**config.mk**
```make
export PLATFORM = ihp-sg13g2
export DESIGN_NAME = lpc_frame_sequencer_flat
export DESIGN_NICKNAME = d
export VERILOG_FILES = /design/src/rtl/lpc_frame_sequencer_if.sv /design/src/rtl/lpc_frame_sequencer.sv /design/src/flat_wrapper.sv
export SDC_FILE = /design/constraint.sdc
export NUM_CORES = 1
export LEC_CHECK = 0
export BUFFER_PORTS_ARGS = -buffer_cell sg13g2_buf_4
export CORE_UTILIZATION = 52
export CTS_CLUSTER_DIAMETER = 80
export CTS_CLUSTER_SIZE = 8
export DETAILED_ROUTE_END_ITERATION = 10
export GPL_ROUTABILITY_DRIVEN = 0
export PLACE_DENSITY = 0.95
export SETUP_SLACK_MARGIN = 0.2
export SLEW_MARGIN = 30
export SYNTH_ARGS = -nofsm -noshare
export SYNTH_HDL_FRONTEND = slang
export SYNTH_SLANG_ARGS = --single-unit
export TNS_END_PERCENT = 10
```
**constraint.sdc**
```tcl
create_clock -name clk_i -period 2.4 [get_ports clk_i]
set_clock_uncertainty 0.15 [all_clocks]
set_input_delay 0.24 -clock clk_i [delete_from_list [all_inputs] [get_ports clk_i]]
set_output_delay 0.24 -clock clk_i [all_outputs]
set_load 0.03 [all_outputs]
```
**src/rtl/lpc_frame_sequencer_if.sv**
```systemverilog
// Signal bundle between the LPC frame sequencer, the audio front end,
// the bitstream packer and the encoder core's register ports.
interface lpc_frame_sequencer_if #(
  parameter int ORDER = 10
);
  logic             in_valid;
  logic             in_ready;
  logic [15:0]      in_data;
  logic             out_valid;
  logic             out_ready;
  logic [31:0]      out_data;
  logic             out_type;
  logic             out_last;
  logic             start;
  logic             rfin;
  logic             rready;
  logic             x_wen;
  logic [7:0]       x_waddr;
  logic [15:0]      x_din;
  logic [7:0]       residue_raddr;
  logic [15:0]      residue_dout;
  logic [ORDER-1:0] a_rsel;
  logic [31:0]      a_dout;
  logic             busy;
  logic [15:0]      frame_cnt;

  modport master (
    input  in_valid, in_data, out_ready, rready, residue_dout, a_dout,
    output in_ready, out_valid, out_data, out_type, out_last, start, rfin,
           x_wen, x_waddr, x_din, residue_raddr, a_rsel, busy, frame_cnt
  );

  modport slave (
    output in_valid, in_data, out_ready, rready, residue_dout, a_dout,
    input  in_ready, out_valid, out_data, out_type, out_last, start, rfin,
           x_wen, x_waddr, x_din, residue_raddr, a_rsel, busy, frame_cnt
  );
endinterface

```
**src/rtl/lpc_frame_sequencer.sv**
```systemverilog
// Frame scheduler for the LPC encoder: fills one frame of samples, launches
// the core, drains coefficients then residues, and releases the core.
module lpc_frame_sequencer #(
  parameter int FRAME_LEN = 160,
  parameter int ORDER     = 10
) (
  input  logic                 clk_i,
  input  logic                 reset_i,
  lpc_frame_sequencer_if.master bus
);
  localparam logic [7:0]       LAST_SAMPLE = 8'(FRAME_LEN - 1);
  localparam logic [7:0]       LAST_COEF   = 8'(ORDER - 1);
  localparam logic [ORDER-1:0] SEL_ONE     = {{(ORDER-1){1'b0}}, 1'b1};

  typedef enum logic [2:0] {
    S_FILL    = 3'd0,
    S_LAUNCH  = 3'd1,
    S_WAIT    = 3'd2,
    S_DRAIN_A = 3'd3,
    S_DRAIN_R = 3'd4,
    S_RELEASE = 3'd5
  } state_e;

  state_e           state_q, state_d;
  logic [7:0]       idx_q, idx_d;
  logic [15:0]      frame_cnt_q, frame_cnt_d;
  logic             in_ready_q, busy_q, start_q, rfin_q;
  logic             out_valid_q, out_type_q, out_last_q;
  logic [ORDER-1:0] a_rsel_q;
  logic [7:0]       raddr_q;
  logic             x_wen_s, hs_s;

  assign x_wen_s = in_ready_q & bus.in_valid;
  assign hs_s    = out_valid_q & bus.out_ready;

  // Next state and index; the index only advances on an accepted sample or beat.
  always_comb begin
    state_d     = state_q;
    idx_d       = idx_q;
    frame_cnt_d = frame_cnt_q;
    case (state_q)
      S_FILL: begin
        if (x_wen_s) begin
          if (idx_q == LAST_SAMPLE) begin
            idx_d   = 8'd0;
            state_d = S_LAUNCH;
          end else begin
            idx_d = idx_q + 8'd1;
          end
        end else begin
          idx_d = idx_q;
        end
      end
      S_LAUNCH: state_d = S_WAIT;
      S_WAIT: begin
        if (bus.rready) begin
          idx_d   = 8'd0;
          state_d = S_DRAIN_A;
        end else begin
          state_d = S_WAIT;
        end
      end
      S_DRAIN_A: begin
        if (hs_s) begin
          if (idx_q == LAST_COEF) begin
            idx_d   = 8'd0;
            state_d = S_DRAIN_R;
          end else begin
            idx_d = idx_q + 8'd1;
          end
        end else begin
          idx_d = idx_q;
        end
      end
      S_DRAIN_R: begin
        if (hs_s) begin
          if (idx_q == LAST_SAMPLE) begin
            idx_d   = 8'd0;
            state_d = S_RELEASE;
          end else begin
            idx_d = idx_q + 8'd1;
          end
        end else begin
          idx_d = idx_q;
        end
      end
      S_RELEASE: begin
        idx_d       = 8'd0;
        frame_cnt_d = frame_cnt_q + 16'd1;
        state_d     = S_FILL;
      end
      default: begin
        idx_d   = 8'd0;
        state_d = S_FILL;
      end
    endcase
  end

  // State register; control outputs are registered from the next state.
  always_ff @(posedge clk_i) begin
    if (reset_i) begin
      state_q     <= S_FILL;
      idx_q       <= 8'd0;
      frame_cnt_q <= 16'd0;
      in_ready_q  <= 1'b1;
      busy_q      <= 1'b0;
      start_q     <= 1'b0;
      rfin_q      <= 1'b0;
      out_valid_q <= 1'b0;
      out_type_q  <= 1'b0;
      out_last_q  <= 1'b0;
      a_rsel_q    <= {ORDER{1'b0}};
      raddr_q     <= 8'd0;
    end else begin
      state_q     <= state_d;
      idx_q       <= idx_d;
      frame_cnt_q <= frame_cnt_d;
      in_ready_q  <= (state_d == S_FILL);
      busy_q      <= (state_d != S_FILL);
      start_q     <= (state_d == S_LAUNCH);
      rfin_q      <= (state_d == S_RELEASE);
      out_valid_q <= (state_d == S_DRAIN_A) || (state_d == S_DRAIN_R);
      out_type_q  <= (state_d == S_DRAIN_R);
      out_last_q  <= (state_d == S_DRAIN_R) && (idx_d == LAST_SAMPLE);
      a_rsel_q    <= (state_d == S_DRAIN_A) ? (SEL_ONE << idx_d) : {ORDER{1'b0}};
      raddr_q     <= (state_d == S_DRAIN_R) ? idx_d : 8'd0;
    end
  end

  // Beat data follows the registered selects; residues are sign-extended.
  always_comb begin
    if (!out_valid_q) begin
      bus.out_data = 32'd0;
    end else if (out_type_q) begin
      bus.out_data = {{16{bus.residue_dout[15]}}, bus.residue_dout};
    end else begin
      bus.out_data = bus.a_dout;
    end
  end

  assign bus.in_ready      = in_ready_q;
  assign bus.busy          = busy_q;
  assign bus.start         = start_q;
  assign bus.rfin          = rfin_q;
  assign bus.out_valid     = out_valid_q;
  assign bus.out_type      = out_type_q;
  assign bus.out_last      = out_last_q;
  assign bus.a_rsel        = a_rsel_q;
  assign bus.residue_raddr = raddr_q;
  assign bus.frame_cnt     = frame_cnt_q;
  assign bus.x_wen         = x_wen_s;
  assign bus.x_waddr       = x_wen_s ? idx_q : 8'd0;
  assign bus.x_din         = x_wen_s ? bus.in_data : 16'd0;
endmodule

```
**src/flat_wrapper.sv**
```systemverilog
// flat-port wrapper written by rule: the top's interface ports become plain ports
module lpc_frame_sequencer_flat 
#(
  parameter int FRAME_LEN = 160,
  parameter int ORDER     = 10
)
  (clk_i, reset_i, bus_in_valid, bus_in_data, bus_out_ready, bus_rready, bus_residue_dout, bus_a_dout, bus_in_ready, bus_out_valid, bus_out_data, bus_out_type, bus_out_last, bus_start, bus_rfin, bus_x_wen, bus_x_waddr, bus_x_din, bus_residue_raddr, bus_a_rsel, bus_busy, bus_frame_cnt);
  lpc_frame_sequencer_if #(.ORDER(ORDER)) bus_i ();
  input  logic clk_i;
  input  logic reset_i;
  input wire logic [$bits(bus_i.in_valid)-1:0] bus_in_valid;
  input wire logic [$bits(bus_i.in_data)-1:0] bus_in_data;
  input wire logic [$bits(bus_i.out_ready)-1:0] bus_out_ready;
  input wire logic [$bits(bus_i.rready)-1:0] bus_rready;
  input wire logic [$bits(bus_i.residue_dout)-1:0] bus_residue_dout;
  input wire logic [$bits(bus_i.a_dout)-1:0] bus_a_dout;
  output wire logic [$bits(bus_i.in_ready)-1:0] bus_in_ready;
  output wire logic [$bits(bus_i.out_valid)-1:0] bus_out_valid;
  output wire logic [$bits(bus_i.out_data)-1:0] bus_out_data;
  output wire logic [$bits(bus_i.out_type)-1:0] bus_out_type;
  output wire logic [$bits(bus_i.out_last)-1:0] bus_out_last;
  output wire logic [$bits(bus_i.start)-1:0] bus_start;
  output wire logic [$bits(bus_i.rfin)-1:0] bus_rfin;
  output wire logic [$bits(bus_i.x_wen)-1:0] bus_x_wen;
  output wire logic [$bits(bus_i.x_waddr)-1:0] bus_x_waddr;
  output wire logic [$bits(bus_i.x_din)-1:0] bus_x_din;
  output wire logic [$bits(bus_i.residue_raddr)-1:0] bus_residue_raddr;
  output wire logic [$bits(bus_i.a_rsel)-1:0] bus_a_rsel;
  output wire logic [$bits(bus_i.busy)-1:0] bus_busy;
  output wire logic [$bits(bus_i.frame_cnt)-1:0] bus_frame_cnt;
  assign bus_i.in_valid = bus_in_valid;
  assign bus_i.in_data = bus_in_data;
  assign bus_i.out_ready = bus_out_ready;
  assign bus_i.rready = bus_rready;
  assign bus_i.residue_dout = bus_residue_dout;
  assign bus_i.a_dout = bus_a_dout;
  assign bus_in_ready = bus_i.in_ready;
  assign bus_out_valid = bus_i.out_valid;
  assign bus_out_data = bus_i.out_data;
  assign bus_out_type = bus_i.out_type;
  assign bus_out_last = bus_i.out_last;
  assign bus_start = bus_i.start;
  assign bus_rfin = bus_i.rfin;
  assign bus_x_wen = bus_i.x_wen;
  assign bus_x_waddr = bus_i.x_waddr;
  assign bus_x_din = bus_i.x_din;
  assign bus_residue_raddr = bus_i.residue_raddr;
  assign bus_a_rsel = bus_i.a_rsel;
  assign bus_busy = bus_i.busy;
  assign bus_frame_cnt = bus_i.frame_cnt;
  lpc_frame_sequencer #(.FRAME_LEN(FRAME_LEN), .ORDER(ORDER)) u_core (.clk_i(clk_i), .reset_i(reset_i), .bus(bus_i));
endmodule
```
==> results of run 1 <==
[cell usage after synthesis]
cell type,instances
buf_2,3
nand2b_1,36
inv_2,1
or4_1,1
xor2_1,7
a21oi_1,43
mux2_1,2
nor2_2,1
nor3_1,10
nand2_1,35
o21ai_1,11
nor4_2,1
tiehi,1
xnor2_1,11
buf_8,2
a21o_1,8
nor2_1,41
nand4_1,4
and4_1,7
buf_1,16
nand3b_1,5
and2_1,36
dfrbpq_1,52
or2_1,6
a221oi_1,5
nor2b_1,8
inv_1,9
nand3_1,8
and3_1,1
nor4_1,7
a22oi_1,3
[worst max-delay path, stage by stage, from the launching register on]
cell and delay [ns]:
dfrbpq_1 0.19, buf_1 0.16, nand3b_1 0.26, o21ai_1 0.21
a21oi_1 0.25, mux2_1 0.22, or2_1 0.18, nand3b_1 0.12
nor4_1 0.11
[cells in the final DEF, fill, tap and decap left out]
master and n:
and4_1 7, inv_1 13, nand3b_1 5, or4_1 1, a21oi_1 43, a221oi_1 5, o21ai_1 11, mux2_1 2
nand2b_1 36, or2_1 6, and2_1 36, buf_4 175, xnor2_1 11, a22oi_1 3, buf_1 26, nor4_2 1
nor4_1 7, and3_1 1, a21o_1 8, dfrbpq_1 52, tiehi 52, nand2_1 35, nor2_1 41, nand3_1 8
inv_2 1, xor2_1 7, nor2_2 1, nor3_1 10, nand4_1 4, nor2b_1 8
[cell families (layout without fill, tap and decap cells)]
| kind of cell | Yosys count | after routing |
|---|---|---|
| and+or+nand+nor | 207 | 207 |
| muxes | 2 | 2 |
| DFF | 52 | 52 |
| AOI/OAI and AO/OA | 70 | 70 |
| buffers and inverters | 31 | 215 |
| xor gates and xnor gates | 18 | 18 |
| other | 1 | 52 |
[final timing paths]
| path | start | to | slack (ns) | depth (start not counted) |
|---|---|---|---|---|
| worst min register to register | u_core.state_q[2]$_SDFF_PP0_ | u_core.state_q[1]$_SDFF_PP0_ | 0.17 | 1 |
| worst min-delay path | reset_i | u_core.state_q[0]$_SDFF_PP0_ | 0.02 | 2 |
| worst max register to register | u_core.state_q[0]$_SDFF_PP0_ | u_core.bus.out_last$_SDFF_PP0_ | 0.41 | 8 |
| worst max-delay path | u_core.state_q[0]$_SDFF_PP0_ | u_core.bus.out_last$_SDFF_PP0_ | 0.41 | 8 |
[power by group through the flow]
stage / Sequential, mW / Combinational, mW / Clock [mW]
2_1_floorplan: 1.19 / 0.0641 / 0
3_3_place_gp: 1.19 / 0.152 / 0
3_5_place_dp: 1.19 / 0.156 / 0
4_1_cts: 1.17 / 0.156 / 0.338
5_1_grt: 1.17 / 0.170 / 0.379
6_report: 1.17 / 0.158 / 0.327
[flip-flops by register name (all words and copies together) (netlist names), 3 cells and up]
register	flops
u_core.bus.a_rsel	10
u_core.bus.frame_cnt	16
u_core.bus.residue_raddr	8
u_core.idx_q	8
u_core.state_q	3
[final cells by class]
class,count,area share (%)
Clock buffer,9,1.53
Clock inverter,4,0.254
Inverter,10,0.657
Multi-Input combinational cell,297,33.1
Sequential cell,52,29.7
Tie cell,52,4.41
Timing Repair Buffer,192,30.3
[per-layer routing]
metal	global-route usage [%]	share of wire (%)	up-vias
Metal1	-	-	1737
Metal3	16.1	45	120
Metal2	27.7	50	1438
Metal4	0.314	4.5	2
Metal5	0	0.11	-
[stage by stage]
step           power (mW)  worst slack, ns  hold WS [ns]  util, %  area, um^2
6_report             1.65            0.411        0.0226     80.9        8570
3_3_place_gp         1.34            0.526         0.132     79.5        8410
4_1_cts              1.66            0.454        0.0176     80.9        8570
3_5_place_dp         1.34            0.489         0.145     79.5        8410
2_1_floorplan        1.25            0.723         0.151        -        6010
5_1_grt              1.72            0.280       0.00471     80.9        8570
==> metrics.md, run 1 <==
| Metric | Value |
|---|---|
| Minimum clock period | `just under 2 ns` |
| Slew HR | `slightly below 90%` |
| Metal2 Routed Length | `7.52 mm` |
| Metal3 wire length | `6.86 mm` |
| Yosys warns | `1` |
| Bufs on Longest Clock Path | `2` |
| Initial antenna violation count | `0` |
| Sequential-to-total area share from yosys stat | `roughly 45%` |
| Vias/cell | `about 5.4` |
| GR Util All Layers | `a little over a tenth` |
| Core box area | `between 10000 and 15000 um^2` |
| Worst-Margin Slew | `0.296 ns` |
| Flop pwr share | `a little over two thirds` |
| Required @ worst endpoint | `around 2.3 ns` |
| Max Clk Rate | `slightly above 500 MHz` |
| Top-area cell type share of the netlist area | `45.2%` |
| Setup TNS | `0 ns` |
| P_int | `~1.4 mW` |
| Via count | `3297` |
| Area of the multi-input gates | `2830 um^2` |
| Post-CTS Setup Bufs | `0` |
| Antenna Nets Post-Route | `0` |
| P per Cell Area | `around 190 nW/um^2` |
| Crit path kind | `reg -> reg` |
| Vias in the first global route | `approximately 3.2k` |
| Synth area leaders | `dfrbpq_1, a21oi_1, and2_1, nand2b_1, nor2_1` |
| Post-synthesis mux area share | `less than 1%` |
| PortBufs | `between 150 and 200` |
| Combinational power share | `about a tenth` |
| First-pass GRT wire length | `23.0 mm` |
| Cts bufs inserted | `9` |
| Die height | `between 100 and 150 um` |
| Grt ovf | `0` |
| Mean post-synth cell area | `about 15 um^2` |
| Hold_buf cts | `0` |
| Routed wire length | `~15 mm` |
| Starting Density | `between 50% and 60%` |
| Max-cap viol count | `0` |
| Post-synthesis compound-gate area fraction | `roughly 12%` |
| Ant diodes | `0` |
| Die area | `between 15000 and 20000 um^2` |
| Pleak | `193 nW` |
| Endpoints failing hold | `0` |
| Worst-path clk slew | `0.05 ns` |
| Sw Ratio | `approximately 16%` |
| Placed cell count | `603` |
| Worst-skew pair later-pin latency | `approximately 0.23 ns` |
| HPWL Detailed | `roughly 13 mm` |
| CTS tree | `built` |
| Crit Path Max Fanout | `8` |
| # rows | `27` |
| CP startpoint kind | `flip-flop` |
| Well Taps | `0` |
| Wire per inst | `~24 um` |
| CP endpoint kind | `flip-flop` |
| Register area | `between 2000 and 3000 um^2` |
| Finished Layout Cells | `a little over 600` |
| Main combinational cell family by area after synthesis | `simple AND/OR/NAND/NOR gates` |
| VDD IR max | `approximately 0.0031 V` |
| I/O pin total | `approximately 170` |
| Setup violations, final | `0` |
| Sw Pwr | `about 0.26 mW` |
| CTS resizes | `0` |
| Synth area leader | `dfrbpq_1` |
| RSZ-0062 raised after global routing | `no` |
| Residual DRC | `0` |
| Max-fanout violation count | `0` |
| Largest net degree at the start of global routing | `9` |
| DR pass1 iterations | `4` |
| Slew Limit Fails | `0` |
| Share of cells above drive strength 1 | `~29%` |
| Filler instances | `roughly 460` |
| Seq cells post-synth | `52` |
| Initial DRC count | `around 310` |
| CTS root buffer | `buf_4` |
| Metal4 wire len | `between 600 and 700 um` |
| Power share of the clock group | `19.8%` |
| Clock H-tree levels | `3` |
| Synth unique cells | `31` |
| Critical path arrival | `~1.9 ns` |
| Layout area overhead | `52.0%` |
| Synthesized-area fraction occupied by xor and xnor cells | `4.64%` |
| Sink Count | `52` |
| Min-delay worst type | `in -> reg` |
| Post-synthesis simple-gate area fraction | `32.6%` |
| Outcome | `complete, no violations` |
| Final nets | `around 700` |
| Die Wd | `roughly 140 um` |
| Mapped Area | `about 5600 um^2` |
| Synthesized instance count | `between 300 and 400` |
| Final period utilization | `between 80% and 90%` |
Power figures use the tool's default switching activity.
==> run 2: changes to the inputs <==
--- a/config.mk
+++ b/config.mk
@@ -6,12 +6,12 @@
 export NUM_CORES = 1
 export LEC_CHECK = 0
 export BUFFER_PORTS_ARGS = -buffer_cell sg13g2_buf_4
-export CORE_UTILIZATION = 52
+export CORE_UTILIZATION = 48
 export CTS_CLUSTER_DIAMETER = 80
 export CTS_CLUSTER_SIZE = 8
 export DETAILED_ROUTE_END_ITERATION = 10
 export GPL_ROUTABILITY_DRIVEN = 0
-export PLACE_DENSITY = 0.95
+export PLACE_DENSITY = 0.9
 export SETUP_SLACK_MARGIN = 0.2
 export SLEW_MARGIN = 30
 export SYNTH_ARGS = -nofsm -noshare
==> constraint.sdc (replaced) <==
create_clock -name clk_i -period 1.98 [get_ports clk_i]
set_clock_uncertainty 0.15 [all_clocks]
set_input_delay 0.198 -clock clk_i [delete_from_list [all_inputs] [get_ports clk_i]]
set_output_delay 0.198 -clock clk_i [all_outputs]
set_load 0.03 [all_outputs]
==> metrics.md, run 2 (synthesis gave the netlist of run 1 again) <==
| Metric | Value |
|---|---|
| Core box area | `11400 um^2 (+8.0%)` |
| Setup TNS | `0 ns (unchanged)` |
| Initial DRC count | `298 (-2.6%)` |
| Worst-Margin Slew | `0.299 ns (+0.00318 ns)` |
| R2R depth | `9 (+1)` |
| Die Wd | `143 um (+3.1%)` |
| Max Clk Rate | `558 MHz (+11%)` |
| Endpoints failing hold | `0 (unchanged)` |
| Min-delay worst type | `in -> reg` |
| Vias in the first global route | `3398 (+5.5%)` |
| # rows | `28 (+3.7%)` |
| Pleak | `231 nW (+20%)` |
| Grt ovf | `0 (unchanged)` |
| Required @ worst endpoint | `1.91 ns (-0.42 ns)` |
| CP startpoint kind | `flip-flop` |
| CP endpoint kind | `flip-flop` |
| Outcome | `complete, no violations` |
| Routed wire length | `16.1 mm (+7.0%)` |
| Vias/cell | `5.49 (+2.5%)` |
| Clock H-tree levels | `3 (unchanged)` |
| Minimum clock period | `1.79 ns (-0.198 ns)` |
| Most frequent cells in the layout | `buf_4, buf_1, tiehi, dfrbpq_1` |
| Final nets | `719 (+5.3%)` |
| Starting Density | `49.3% (-4.0 points)` |
| Max-cap viol count | `0 (unchanged)` |
| Ant diodes | `0 (unchanged)` |
| Well Taps | `0 (unchanged)` |
| Slew HR | `88.1% (-0.13 points)` |
| CTS tree | `built` |
| Max-fanout violation count | `0 (unchanged)` |
| Worst-path clk slew | `0.05 ns (about the same)` |
| Wire per inst | `24.7 um (+1.1%)` |
| VDD IR max | `0.00587 V (+90%)` |
| Worst-skew pair later-pin latency | `0.23 ns (about the same)` |
| Sink Count | `52 (unchanged)` |
| Bufs on Longest Clock Path | `2 (unchanged)` |
| GR Util All Layers | `10.1% (-0.56 points)` |
| Largest net degree at the start of global routing | `9 (unchanged)` |
| Share of cells above drive strength 1 | `30.5% (+1.6 points)` |
| P per Cell Area | `227 nW/um^2 (+17%)` |
| Setup violations, final | `0 (unchanged)` |
| Leading cell type in the layout, fill and taps excluded | `buf_4` |
| Largest register FFs | `16 (unchanged)` |
| RSZ-0062 raised after global routing | `yes` |
| First-pass GRT wire length | `23.4 mm (+1.9%)` |
| Initial antenna violation count | `0 (unchanged)` |
| Min-Delay Path Depth | `3 (+1)` |
| Crit path kind | `reg -> reg` |
| Crit Path Max Fanout | `7 (-1)` |
| Slew Limit Fails | `0 (unchanged)` |
| HPWL Detailed | `13.3 mm (+2.5%)` |
| Die area | `20600 um^2 (+6.2%)` |
| Critical path arrival | `1.73 ns (-0.19 ns)` |
| I/O pin total | `167 (unchanged)` |
| Final core utilization | `78.1% (-2.9 points)` |
| DR pass1 iterations | `5 (+1)` |
| Antenna Nets Post-Route | `0 (unchanged)` |
| Cts bufs inserted | `9 (unchanged)` |
| Layout area overhead | `58.4%` |
| Residual DRC | `0 (unchanged)` |
| Total Power | `2.02 mW (+22%)` |
| Filler instances | `490 (+7.2%)` |
| PortBufs | `166 (unchanged)` |
| CTS root buffer | `buf_4` |
| Via count | `3577 (+8.5%)` |
| Final period utilization | `90.5% (+7.6 points)` |
| Die height | `143 um (+3.1%)` |
run 2: cell types whose count changed in the layout (fill, tap and decap cells not counted), sizes merged:
cell	previous run	this run
buf	201	236
dlygate4sd3	0	1
run 2: metrics by stage:
step                setup slack [ns]  instance area (um^2)  cells  hold slack [ns]
global route                  0.0799                  8930    652            0.101
detailed placement             0.118                  8450    608            0.184
global placement               0.160                  8450    608            0.176
CTS                            0.169                  8660    627           0.0930
finish                         0.189                  8930    652            0.102
floorplan                      0.303                  6010    432            0.109
run 2: worst paths after layout:
check                                         end  slack (ns)                                  from
max               u_core.bus.a_rsel[4]$_SDFF_PP0_        0.19          u_core.state_q[0]$_SDFF_PP0_
min                    u_core.bus.rfin$_SDFF_PP0_        0.10                         bus_out_ready
max reg2reg       u_core.bus.a_rsel[4]$_SDFF_PP0_        0.19          u_core.state_q[0]$_SDFF_PP0_
min reg2reg  u_core.bus.frame_cnt[3]$_SDFFE_PP0P_        0.20  u_core.bus.frame_cnt[3]$_SDFFE_PP0P_
run 2: power breakdown:
part	internal, mW	switching, mW	total [mW]
Sequential	1.42	0.00244	1.42
Clock	0.174	0.225	0.399
Combinational	0.114	0.0941	0.208
Total	1.70	0.322	2.02
run 2: area by class of cell:
class | instances | area, um^2 | share of cell area [%]
clock inverters | 4 | 21.8 | 0.244
inverters | 10 | 58.1 | 0.650
tie cells | 52 | 377 | 4.23
repair buffers | 228 | 2890 | 32.3
flip-flops and latches | 52 | 2550 | 28.6
multi-input cells | 297 | 2900 | 32.5
clock buffers | 9 | 131 | 1.46
run 2: critical path: stages, from the launching register on:
cell,delay (ns)
dfrbpq_1,0.20
buf_4,0.10
nor2_2,0.11
a221oi_1,0.14
a21o_1,0.19
a221oi_1,0.26
buf_1,0.13
nand3b_1,0.11
buf_4,0.12
nor3_1,0.12
run 2: routing by layer:
metal	track usage, %	vias up	wire length, um
Metal1	-	1812	-
Metal2	26.1	1575	7950
Metal3	15.2	179	7140
Metal4	0.363	11	1010
Metal5	0	-	34
run 2: repair_timing:
| action | CTS | global route |
|---|---|---|
| setup buffers | 5 | 25 |
| endpoints found under the hold margin | 1 | 0 |
| hold buffers | 1 | 0 |
| resized for setup | 1 | 20 |
| setup endpoints to repair | 12 | 17 |
| pin swaps | 3 | 13 |
